$ cat src/rtl/fpga_input_ctrl.sv
// fpga_input_ctrl: services IN by reading slide switches on a confirmed keypress.
// Ports: clk, rst_n, in_req, sw, key_n -> in_data, in_valid, stall, waiting.
module fpga_input_ctrl #(
  parameter int SW_WIDTH        = 18,
  parameter int DEBOUNCE_CYCLES = 250000,
  parameter int CNT_WIDTH       = 18
) (
  input  logic                clk,
  input  logic                rst_n,
  input  logic                in_req,
  input  logic [SW_WIDTH-1:0] sw,
  input  logic                key_n,
  output logic [31:0]         in_data,
  output logic                in_valid,
  output logic                stall,
  output logic                waiting
);

  typedef enum logic [2:0] {
    S_IDLE,
    S_ARM,
    S_WAIT_PRESS,
    S_WAIT_RELEASE,
    S_DONE
  } state_t;

  localparam logic [CNT_WIDTH-1:0] CNT_LAST =
    CNT_WIDTH'(DEBOUNCE_CYCLES - 1);

  logic [SW_WIDTH-1:0]  sw_m_q, sw_m_d;
  logic [SW_WIDTH-1:0]  sw_s_q, sw_s_d;
  logic                 key_m_q, key_m_d;
  logic                 key_s_q, key_s_d;
  logic                 key_db_q, key_db_d;
  logic [CNT_WIDTH-1:0] cnt_q, cnt_d;
  state_t               state_q, state_d;
  logic [31:0]          in_data_q, in_data_d;
  logic                 in_valid_q, in_valid_d;
  logic                 press_ev;
  logic                 release_ev;

  always_ff @(posedge clk or negedge rst_n) begin
    if (!rst_n) begin
      sw_m_q     <= '0;
      sw_s_q     <= '0;
      key_m_q    <= 1'b1;
      key_s_q    <= 1'b1;
      key_db_q   <= 1'b1;
      cnt_q      <= '0;
      state_q    <= S_IDLE;
      in_data_q  <= '0;
      in_valid_q <= 1'b0;
    end else begin
      sw_m_q     <= sw_m_d;
      sw_s_q     <= sw_s_d;
      key_m_q    <= key_m_d;
      key_s_q    <= key_s_d;
      key_db_q   <= key_db_d;
      cnt_q      <= cnt_d;
      state_q    <= state_d;
      in_data_q  <= in_data_d;
      in_valid_q <= in_valid_d;
    end
  end

  // Synchronizers and debounce
  always_comb begin
    sw_m_d   = sw;
    sw_s_d   = sw_m_q;
    key_m_d  = key_n;
    key_s_d  = key_m_q;
    key_db_d = key_db_q;
    cnt_d    = '0;
    if (key_s_q != key_db_q) begin
      if (cnt_q == CNT_LAST) begin
        key_db_d = key_s_q;
      end else begin
        cnt_d = cnt_q + 1'b1;
      end
    end
  end

  // Events coincide with the edge on which the debounced level flips
  assign press_ev   = key_db_q & ~key_db_d;
  assign release_ev = ~key_db_q & key_db_d;

  always_comb begin
    state_d    = state_q;
    in_data_d  = in_data_q;
    in_valid_d = 1'b0;
    unique case (state_q)
      S_IDLE: begin
        if (in_req) begin
          state_d = key_db_q ? S_WAIT_PRESS : S_ARM;
        end
      end
      S_ARM: begin
        if (!in_req) begin
          state_d = S_IDLE;
        end else if (release_ev) begin
          state_d = S_WAIT_PRESS;
        end
      end
      S_WAIT_PRESS: begin
        if (!in_req) begin
          state_d = S_IDLE;
        end else if (press_ev) begin
          in_data_d = 32'(sw_s_q);
          state_d   = S_WAIT_RELEASE;
        end
      end
      S_WAIT_RELEASE: begin
        if (!in_req) begin
          state_d = S_IDLE;
        end else if (release_ev) begin
          in_valid_d = 1'b1;
          state_d    = S_DONE;
        end
      end
      S_DONE: begin
        if (!in_req) begin
          state_d = S_IDLE;
        end
      end
      default: state_d = S_IDLE;
    endcase
  end

  // Decoded from the state flop so reset clears them without a clock
  assign stall = (state_q == S_ARM) ||
                 (state_q == S_WAIT_PRESS) ||
                 (state_q == S_WAIT_RELEASE);
  assign waiting  = stall;
  assign in_data  = in_data_q;
  assign in_valid = in_valid_q;

endmodule

$ cat config.mk
export PLATFORM = asap7
export DESIGN_NAME = fpga_input_ctrl
export DESIGN_NICKNAME = d
export VERILOG_FILES = /design/src/rtl/fpga_input_ctrl.sv
export SDC_FILE = /design/constraint.sdc
export NUM_CORES = 1
export LEC_CHECK = 0
export ABC_AREA = 1
export BUFFER_PORTS_ARGS = -buffer_cell BUFx2_ASAP7_75t_R
export CORE_ASPECT_RATIO = 0.8
export CORE_MARGIN = 2.5
export CORE_UTILIZATION = 35
export CORNER = TC
export DETAILED_ROUTE_END_ITERATION = 6
export GPL_TIMING_DRIVEN = 0
export PLACE_DENSITY = 0.54
export SETUP_SLACK_MARGIN = 5.0
export SLEW_MARGIN = 10
export SYNTH_ARGS = -nofsm -noshare
export SYNTH_HDL_FRONTEND = slang
export SYNTH_SLANG_ARGS = --single-unit
$ cat constraint.sdc
# times in ps, capacitances in fF
create_clock -name clk -period 260 [get_ports clk]
set_input_delay 26 -clock clk [delete_from_list [all_inputs] [get_ports clk]]
set_output_delay 26 -clock clk [all_outputs]
set_load 0.5 [all_outputs]
### After elaboration in Yosys (flattened, before gate mapping)

Cells that the tools add are included.

| cells by class | value |
|---|---|
| eq/ne operators | 11 |
| reduce and logical (&&, ||, !) cells | 5 |
| $add $sub $neg | 1 |
| mux-type cells | 17 |
| bitwise logic cells | 4 |

Operators by type and width:

| cell | count |
|---|---|
| $mux W18 | 2 |
| $mux W3 | 8 |
| $add A18 B1 Y18 const B | 1 |
| $eq A18 B18 Y1 const B | 1 |
| $pmux W3 S5 | 1 |
| $ne A3 B3 Y1 const B | 3 |
| $eq A3 B2 Y1 const B | 2 |
| $mux W1 | 5 |
| $reduce_and A5 Y1 | 1 |
| $ne A2 B2 Y1 const B | 2 |
| $eq A3 B1 Y1 const B | 1 |
| $eq A3 B3 Y1 const B | 1 |
| $logic_not A3 Y1 | 1 |
| $reduce_and A3 Y1 | 1 |
| $and A1 B1 Y1 | 2 |
| $logic_or A1 B1 Y1 | 2 |
| $mux W2 | 1 |
| $not A1 Y1 | 2 |
| $ne A1 B1 Y1 | 1 |

| word-level totals | value |
|---|---|
| bits of input ports | 22 |
| flip-flop bits (word level) | 79 |
| output and inout bits | 35 |
| word-level logic and storage cells | 47 |

### Longest topological paths before layout

Gate-level depths: netlist of run 1.

| logic depth | value |
|---|---|
| depth after elaboration | 8 |
| depth in mapped cells | 10 |
| gate-level depth less buffers | 10 |

### Worst setup path before layout of run 1

OpenSTA, ideal clock, no wires.

| timing path | value |
|---|---|
| kind | register to register |
| from | reg cnt_q[0] |
| to | reg cnt_q[16] |
| buffers on the path | 0 |
| stages on the path, launching flop included | 10 |
| setup time | 26.4 ps |
| setup slack | -22.6 ps |
| data arrival time | 256.3 ps |
| cells stage by stage | DFFASRHQNx1 NOR2x2 NAND2x2 NOR2x2 INVx3 NOR2x2 NAND2x2 NOR2x2 AO21x1 AOI21x1 |

| on the way | value |
|---|---|
| cells in the longest elaborated chain, start to end | 3 |
| elaborated cells between the ends (all ways) | 4 |
| those cells by class | add/sub (1); eq/ne (1); mux (2) |

Ends and longest elaborated chain:

| element | RTL line | RTL |
|---|---|---|
| start, declared | 35 | `logic [CNT_WIDTH-1:0] cnt_q, cnt_d;` |
| start signal, assigned | 59 | `cnt_q <= cnt_d;` |
| $add A18 B1 Y18 or $eq A18 B18 Y1 (tied branches) | 78, 75 |  |
| $mux W18 (*) | 75 | `if (cnt_q == CNT_LAST) begin` |
| $mux W18 (*) | 74 | `if (key_s_q != key_db_q) begin` |
| named net cnt_d[16] | 35 |  |

Mark *: on every way through the listed nets, which the timed path passes. The rest lies on a longest branch.
A chain may end at the register's enable or synchronous reset.

### Worst setup path after layout of run 1

| timing path | value |
|---|---|
| from | reg cnt_q[6] |
| to | reg cnt_q[17] |

The elaborated chain is that of the path after synthesis.

==> impl_metrics.json, run 1 <==
{
  "worstPathRequired_ps": 309,
  "path_class": "reg2reg",
  "vias": 3448,
  "final_cell_mix": "BUFx2, DFFASRHQNx1, TIEHIx1",
  "ys_seq_elements": 79,
  "cp-start-kind": "flip-flop",
  "final.setup.tns_ps": -60.8,
  "overflow": 0,
  "fmax_mhz": 3710,
  "status": "finished, violations left",
  "grt_pass1_wl_um": 1600,
  "clk_pin_slew_ps": 26,
  "tritoncts": "built",
  "die_y_um": 15.7,
  "fin_crit_ps": 269,
  "skew_ps": 4.24,
  "p_seq_share_pct": 43.4,
  "dp_hpwl_um": 679,
  "yosysSeqAreaShare_pct": 59.3,
  "stdcell_count": 650,
  "cts_buffers": 9,
  "h-tree-depth": 3,
  "n_fill_cell": 751,
  "via_per_inst": 5.30,
  "ctsLongestPathBuffers": 2,
  "finalMaxSlewViolations": 0,
  "die_w_um": 18.4,
  "layout_setup_ws_ps": -9.21,
  "drtIter0Drc": 79,
  "synth_area_um2": 50.5,
  "power.switching_w": 0.000217,
  "worstMarginPinSlew_ps": 66.2,
  "cp.arrival_ps": 318,
  "p_per_area_mw_per_mm2": 9260,
  "cts_root_buf": "BUFx4",
  "port_buffers": 42,
  "ys_types": 28,
  "final_common_cell": "BUFx2",
  "rr_worst_depth": 7,
  "gr-usage-m4_pct": 2.17,
  "use_m2_pct": 9.02,
  "rrSetupSlack_ps": -9,
  "p_total_w": 0.000663,
  "switching_share_pct": 32.8,
  "area_growth_pct": 41.9,
  "fin_crit_sh_pct": 104,
  "dp_cells": 532,
  "whs_ps": 4.65,
  "end_kind": "flip-flop",
  "n_antenna_cell": 0,
  "p_comb_share_pct": 21.6,
  "start_util_pct": 35.9,
  "yosysWarnings": 1,
  "pre_cts_slack_ps": -40.8,
  "final-setup-viol-count": 20,
  "timing.max_cap.violations": 0,
  "first_pass_iters": 4,
  "grt_max_degree": 42,
  "layout-drive-gt1-share_pct": 38.1,
  "track_usage_pct": 4.32,
  "grt_pass1_vias": 3232,
  "cts_sinks": 79,
  "syn_avg_cell_area_um2": 0.158,
  "fp-row-count": 39,
  "p_int_w": 0.000446,
  "globalplace.congestion": 0.505,
  "crit_fanout": 6,
  "pwr-share-clk_pct": 35.0,
  "dieArea_um2": 290,
  "violations": "negative setup slack",
  "finalWirelength_um": 973,
  "drc": 0,
  "hold_violations": 0,
  "io_pins": 57,
  "rsz0062_at_grt": "true",
  "wire_per_inst_um": 1.50,
  "syn-instance-count": 319,
  "grt_busiest_layer": "M2",
  "core-area_um2": 140,
  "maxSlewHeadroom_pct": 79.3,
  "drtAntennaViolNets": 0,
  "grt_use_m3_pct": 8.15,
  "min_path_type": "in2async",
  "fin_nets": 589,
  "leakagePower_nw": 57.7,
  "vdd_drop_max_mv": 2.72,
  "clk_latency_ps": 65
}
-- cell usage after synthesis --
library cell	instances	area [um^2]
NOR3x1	1	0.160
BUFx6f	3	0.437
NAND3x1	3	0.481
NOR2x1	18	1.57
TIEHIx1	1	0.0437
AND2x2	5	0.437
NAND2x1	25	2.19
NAND2x2	4	0.583
AND3x1	35	3.06
XOR2x2	1	0.160
NOR3x2	2	0.583
OA21x2	3	0.306
AO32x1	1	0.117
TIELOx1	1	0.0437
AOI21x1	27	3.15
INVx3	1	0.0729
BUFx2	17	1.24
OR3x1	4	0.350
OAI21x1	6	0.700
INVx2	2	0.117
DFFASRHQNx1	79	29.9
NOR2x2	5	0.729
OR5x1	1	0.117
AO21x1	6	0.525
OR4x1	2	0.204
INVx1	63	2.76
BUFx3	2	0.175
AND3x4	1	0.204
-- layer usage --
metal / wire length (um) / part of all wire [%]
M2: 375 / 39
M3: 465 / 48
M4: 85 / 8.7
M5: 46 / 4.7
M6: 0 / 0
M7: 0 / 0
-- worst max-delay path, stage by stage (launching register included) --
cell,delay [ps]
DFFASRHQNx1,75
BUFx3,27
OR4x1,47
NOR2x2,19
NAND2x2,15
NOR2x2,21
AND3x1,27
OA21x2,21
-- per-stage QoR --
| stage | instance area (um^2) | util, % |
|---|---|---|
| after CTS | 70.4 | 50.1 |
| after global routing | 71.6 | 51.0 |
| after detailed placement | 60.6 | 43.1 |
| after floorplan | 54.4 | - |
| after global placement | 59.8 | 42.6 |
| final | 71.6 | 51.0 |
-- power by group through the flow --
stage	Combinational [W]	Sequential, W	Clock [W]
finish	0.000143	0.000288	0.000232
CTS	0.000144	0.000288	0.000238
global route	0.000154	0.000289	0.000250
detailed placement	0.000114	0.000299	0
floorplan	0.0000832	0.000298	0
global placement	0.000109	0.000299	0
-- sequential cells by signal, indices dropped and copies added, names as in the netlist --
register / cells
key_m_q: 1
in_data: 18
state_q: 3
sw_m_q: 18
key_s_q: 1
key_db_q: 1
in_valid: 1
cnt_q: 18
sw_s_q: 18
-- timing repair --
| action | in CTS | in global routing |
|---|---|---|
| setup endpoints to repair | 31 | 37 |
| pin swaps | 21 | 19 |
| hold endpoints to repair | 100 | 0 |
| resized for setup | 12 | 13 |
| setup buffers | 32 | 9 |
| hold buffers | 61 | 0 |
| gates cloned | 1 | 0 |
-- cell type report --
| type | instances | area, um^2 | area share [%] |
|---|---|---|---|
| timing repair buffer | 146 | 12.3 | 17.2 |
| clock buffer | 11 | 1.27 | 1.77 |
| sequential | 79 | 29.9 | 41.8 |
| multi-input combinational | 150 | 16.0 | 22.3 |
| inverter | 66 | 3.03 | 4.23 |
| clock inverter | 5 | 0.685 | 0.957 |
| buffer | 22 | 2.03 | 2.83 |
| tie | 93 | 4.07 | 5.68 |
| tap | 78 | 2.27 | 3.18 |
-- logic make-up (layout without fill, tap and decap cells) --
group	after synthesis	in the layout	share of synthesized area (%)
flip-flops	79	79	59.3
AND/OR/NAND/NOR	106	106	21.1
other	2	93	0.173
AO/OA/AOI/OAI	43	43	9.51
buffers and inverters	88	250	9.51
XOR/XNOR	1	1	0.318
-- worst paths after layout --
path                                 startpoint              endpoint
setup / recovery             cnt_q[6]$_DFF_PN0_   cnt_q[17]$_DFF_PN0_
hold / removal                            rst_n   cnt_q[17]$_DFF_PN0_
min in group clk                         sw[16]  sw_m_q[16]$_DFF_PN0_
max in group asynchronous                 rst_n     key_s_q$_DFF_PN1_
hold reg to reg            sw_m_q[13]$_DFF_PN0_  sw_s_q[13]$_DFF_PN0_
setup reg to reg             cnt_q[6]$_DFF_PN0_   cnt_q[17]$_DFF_PN0_
Power figures use the tool's default switching activity.
==> run 2: changes to the inputs <==
CORE_MARGIN = 1.2   (was 2.5)
==> run 2 against run 1 <==
The run still ends with negative setup slack unresolved. Critical endpoint is now in_data[2]$_DFFE_PN0P_. Highest routed layer unchanged. Count of clock-buffer cells in the layout is the same. Largest cell class unchanged. Setup slack gained 7.4 ps. Via count shrank 0.12%. Maximum frequency grew 2.8%. Critical path type unchanged. Non-clock buffer count grew 3. Sequential power is essentially flat. Global-route usage grew 1.2 points. Combinational power is essentially flat.
==> impl_metrics.json, run 2 (synthesized netlist as in run 1, its figures left out) <==
{
  "status": "finished, violations left",
  "violations": "negative setup slack",
  "m4_length_um": 67,
  "p_total_w": 0.000663,
  "grt_pass1_vias": 3401,
  "n_antenna_cell": 0,
  "drc": 0,
  "fin_crit_sh_pct": 101,
  "wl_m3_um": 415,
  "area_growth_pct": 41.5,
  "fin_crit_ps": 262,
  "fin_util_pct": 50.8,
  "vdd_drop_max_mv": 2.94,
  "io_pins": 57,
  "layout_setup_ws_ps": -1.80,
  "clk_latency_ps": 65,
  "port_buffers": 42,
  "wire_per_inst_um": 1.33,
  "core-area_um2": 140,
  "crit_fanout": 8,
  "skew_ps": 4.95,
  "start_util_pct": 35.9,
  "path_class": "reg2reg",
  "final_common_cell": "BUFx2",
  "ctsLongestPathBuffers": 2,
  "dieArea_um2": 208,
  "cp-start-kind": "flip-flop",
  "finalMaxSlewViolations": 0,
  "clk_pin_slew_ps": 25,
  "worstPathRequired_ps": 307,
  "final_cell_mix": "BUFx2, DFFASRHQNx1, TIEHIx1",
  "cts_buffers": 9,
  "wl_m2_um": 340,
  "cp.arrival_ps": 308,
  "via_per_inst": 5.27,
  "cts_root_buf": "BUFx4",
  "vias": 3444,
  "dp_hpwl_um": 580,
  "fp-row-count": 39,
  "whs_ps": 8.25,
  "finalWirelength_um": 867,
  "die_w_um": 15.8,
  "first_pass_iters": 4,
  "p_per_area_mw_per_mm2": 9280,
  "die_y_um": 13.1,
  "tritoncts": "built",
  "globalplace.congestion": 0.501,
  "rsz0062_at_grt": "true",
  "overflow": 0,
  "track_usage_pct": 5.50,
  "final-setup-viol-count": 5,
  "min_path_type": "in2reg",
  "drtIter0Drc": 47,
  "grt_pass1_wl_um": 1480,
  "stdcell_count": 653,
  "worstMarginPinSlew_ps": 56.3,
  "drtAntennaViolNets": 0,
  "leakagePower_nw": 57.0,
  "timing.max_cap.violations": 0,
  "dp_cells": 532,
  "grt_max_degree": 41,
  "h-tree-depth": 3,
  "cts_sinks": 79,
  "end_kind": "flip-flop",
  "layout-drive-gt1-share_pct": 37.6,
  "hold_violations": 0,
  "fmax_mhz": 3820,
  "fin_nets": 592,
  "maxSlewHeadroom_pct": 82.4
}
run 2: cell types whose count changed in the layout (fill, tap and decap cells not counted), sizes merged:
cell | previous run | this run
BUF | 179 | 182
run 2: path summary, 6_finish.rpt:
kind,start,end,slack [ps],depth (start not counted)
min reg2reg,sw_m_q[8]$_DFF_PN0_,sw_s_q[8]$_DFF_PN0_,43,1
min,in_req,state_q[1]$_DFFE_PN0P_,8,5
max reg2reg,cnt_q[14]$_DFF_PN0_,in_data[2]$_DFFE_PN0P_,-2,8
max in group asynchronous,rst_n,key_s_q$_DFF_PN1_,158,6
max,cnt_q[14]$_DFF_PN0_,in_data[2]$_DFFE_PN0P_,-2,8
min in group asynchronous,rst_n,cnt_q[13]$_DFF_PN0_,13,5
run 2: worst max-delay path, stage by stage, from the launching register on:
cell	delay (ps)
DFFASRHQNx1	63
BUFx6f	23
NOR3x2	19
AND3x4	32
AND3x1	28
BUFx6f	22
NAND2x2	14
BUFx6f	27
AOI21x1	14
run 2: repair_timing:
action | in CTS | in global routing
setup endpoints to repair | 32 | 36
pin swaps | 27 | 15
cloned | 1 | 0
gates resized for setup | 10 | 1
hold buffers | 62 | 0
endpoints found under the hold margin | 100 | 0
setup buffers | 33 | 9
run 2: layer usage:
layer | up-vias | part of all wire, % | GRT usage (%)
M1 | 1375 | - | -
M3 | 119 | 48 | 10.5
M4 | 39 | 7.7 | 2.45
M5 | 0 | 5.2 | 2.57
M6 | 0 | 0 | 0
M7 | - | 0 | 0
M2 | 1911 | 39 | 11.6
run 2: cell type report:
class | instances | area, um^2
plain buffers | 22 | 2.03
clock buffers | 11 | 1.27
clock inverters | 5 | 0.685
fillers | 740 | 69.0
inverters | 66 | 2.99
multi-input cells | 150 | 15.8
flip-flops and latches | 79 | 29.9
well taps | 78 | 2.27
tie cells | 93 | 4.07
repair buffers | 149 | 12.3
run 2: through the flow:
step | setup WS (ps) | instance area, um^2 | TNS, ps
floorplan | -21.8 | 54.4 | -253
global placement | -39.0 | 59.8 | -661
detailed placement | -42.8 | 60.6 | -706
CTS | -7.13 | 70.5 | -43.9
global route | -10.7 | 71.4 | -222
finish | -1.80 | 71.4 | -5.05
run 2: power by group:
part | switching (W) | internal, W
logic | 0.0000770 | 0.0000658
registers | 0.00000642 | 0.000282
clock network | 0.000133 | 0.0000990
==> run 3: changes to the inputs <==
clock period = 234 ps   (was 260 ps; I/O delays follow)
==> run 3 against run 2 <==
The run still ends with negative setup slack unresolved. Hold slack worse by 4.8 ps. Clock power is 5% lower. Via count did not move. Register-to-register slack lost 30 ps. Power is 5.7% higher. Routed wire length is 5.3% higher.
==> impl_metrics.json, run 3 (synthesized netlist as in run 1, its figures left out) <==
{
  "overflow": 0,
  "clk_pin_slew_ps": 24,
  "port_buffers": 42,
  "drtIter0Drc": 71,
  "vias": 3444,
  "crit_fanout": 6,
  "leakagePower_nw": 58.0,
  "dieArea_um2": 208,
  "wl_m3_um": 452,
  "fin_util_pct": 50.9,
  "finalWirelength_um": 913,
  "h-tree-depth": 3,
  "worstMarginPinSlew_ps": 56.4,
  "maxSlewHeadroom_pct": 82.4,
  "final_cell_mix": "BUFx2, DFFASRHQNx1, TIEHIx1",
  "final_common_cell": "BUFx2",
  "fp-row-count": 39,
  "fmax_mhz": 3770,
  "worstPathRequired_ps": 281,
  "die_w_um": 15.8,
  "globalplace.congestion": 0.517,
  "path_class": "reg2reg",
  "finalMaxSlewViolations": 0,
  "fin_crit_sh_pct": 113,
  "track_usage_pct": 5.62,
  "final-setup-viol-count": 36,
  "cts_root_buf": "BUFx4",
  "start_util_pct": 35.9,
  "fin_crit_ps": 265,
  "tritoncts": "built",
  "grt_pass1_wl_um": 1510,
  "layout-drive-gt1-share_pct": 38.6,
  "grt_max_degree": 42,
  "drc": 0,
  "m4_length_um": 72,
  "fin_area_um2": 71.5,
  "fin_nets": 595,
  "first_pass_iters": 3,
  "die_y_um": 13.1,
  "p_per_area_mw_per_mm2": 9800,
  "postPlaceCellArea_um2": 60.6,
  "core-area_um2": 140,
  "cp.depth": 9,
  "vdd_drop_max_mv": 3.46,
  "end_kind": "flip-flop",
  "cts_sinks": 79,
  "grt_pass1_vias": 3381,
  "via_per_inst": 5.26,
  "area_growth_pct": 41.7,
  "crit_family": "simple AND/OR/NAND/NOR gates",
  "wl_m2_um": 352,
  "cts_buffers": 9,
  "dp_hpwl_um": 605,
  "timing.max_cap.violations": 0,
  "n_antenna_cell": 0,
  "violations": "negative setup slack",
  "status": "finished, violations left",
  "layout_setup_ws_ps": -31.5,
  "crit_chain": "NOR2x2 > NAND2x2 > BUFx6f > NOR3x2 > NAND2x1 > AOI21x1 > INVx2 > NOR2x1 > OAI21x1",
  "cp-start-kind": "flip-flop",
  "crit_path_max_incr_delay_ps": 71,
  "cp.buffers_inverters": 2,
  "clk_latency_ps": 64,
  "rr_worst_depth": 9,
  "skew_ps": 4.45,
  "ctsLongestPathBuffers": 2,
  "crit_slowest_cell": "DFFASRHQNx1",
  "final.setup.tns_ps": -862,
  "cp.arrival_ps": 312,
  "drtAntennaViolNets": 0,
  "hold_violations": 0,
  "min_path_type": "in2async",
  "io_pins": 57,
  "wire_per_inst_um": 1.39,
  "rsz0062_at_grt": "true"
}
[run 3: where the power goes]
group / switching, W / leakage (nW) / internal (W)
Clock: 0.000132 / 1.56 / 0.0000878
Sequential: 0.00000725 / 13.9 / 0.000313
Combinational: 0.0000863 / 42.5 / 0.0000739
Total: 0.000226 / 58.0 / 0.000475
[run 3: repair_timing]
| action | in CTS | in global routing |
|---|---|---|
| setup buffers | 35 | 12 |
| resized for setup | 20 | 5 |
| pin swaps | 16 | 18 |
| hold buffers | 61 | 0 |
| endpoints found under the hold margin | 68 | 0 |
| endpoints found under the setup margin | 41 | 40 |
| cloned | 1 | 0 |
[run 3: metal layers]
metal | part of all wire [%] | global-route usage (%) | vias to the layer above
M1 | - | - | 1380
M2 | 39 | 11.9 | 1898
M3 | 50 | 11.0 | 129
M4 | 7.9 | 2.64 | 37
M5 | 3.7 | 2.04 | 0
M6 | 0 | 0 | 0
M7 | 0 | 0 | -
[run 3: area by class of cell]
class,count,area [um^2]
Buffer,21,1.84
Clock buffer,12,1.14
Clock inverter,3,0.248
Fill cell,759,68.9
Inverter,66,3.03
Multi-Input combinational cell,150,16.0
Sequential cell,79,29.9
Tap cell,78,2.27
Tie cell,93,4.07
Timing Repair Buffer,153,13.0
[run 3: worst register-to-register path, delay by kind of cell (launching register included)]
kind	cells	stage delay (ps)
and+or+nand+nor	5	99
DFF	1	71
buffers and inverters	2	45
AOI/OAI and AO/OA	2	34
[run 3: final timing paths]
path / start / to / slack (ps)
max in group asynchronous: rst_n / key_db_q$_DFF_PN1_ / 183
worst max-delay path: cnt_q[1]$_DFF_PN0_ / state_q[2]$_DFFE_PN0P_ / -31
worst max register to register: cnt_q[1]$_DFF_PN0_ / state_q[2]$_DFFE_PN0P_ / -31
worst min register to register: sw_m_q[10]$_DFF_PN0_ / sw_s_q[10]$_DFF_PN0_ / 43
worst min-delay path: rst_n / cnt_q[17]$_DFF_PN0_ / 3
min in group clk: in_req / state_q[0]$_DFFE_PN0P_ / 8
[run 3: per-stage QoR]
stage                     std cells  total power, W  worst slack (ps)  hold slack [ps]
after floorplan                 410        0.000423             -47.8            -3.27
after global placement          530        0.000453             -68.3             28.8
after detailed placement        532        0.000457             -70.7             28.1
after CTS                       643        0.000702             -34.0             3.99
after global routing            655        0.000729             -39.9             2.24
final                           655        0.000701             -31.5             3.42
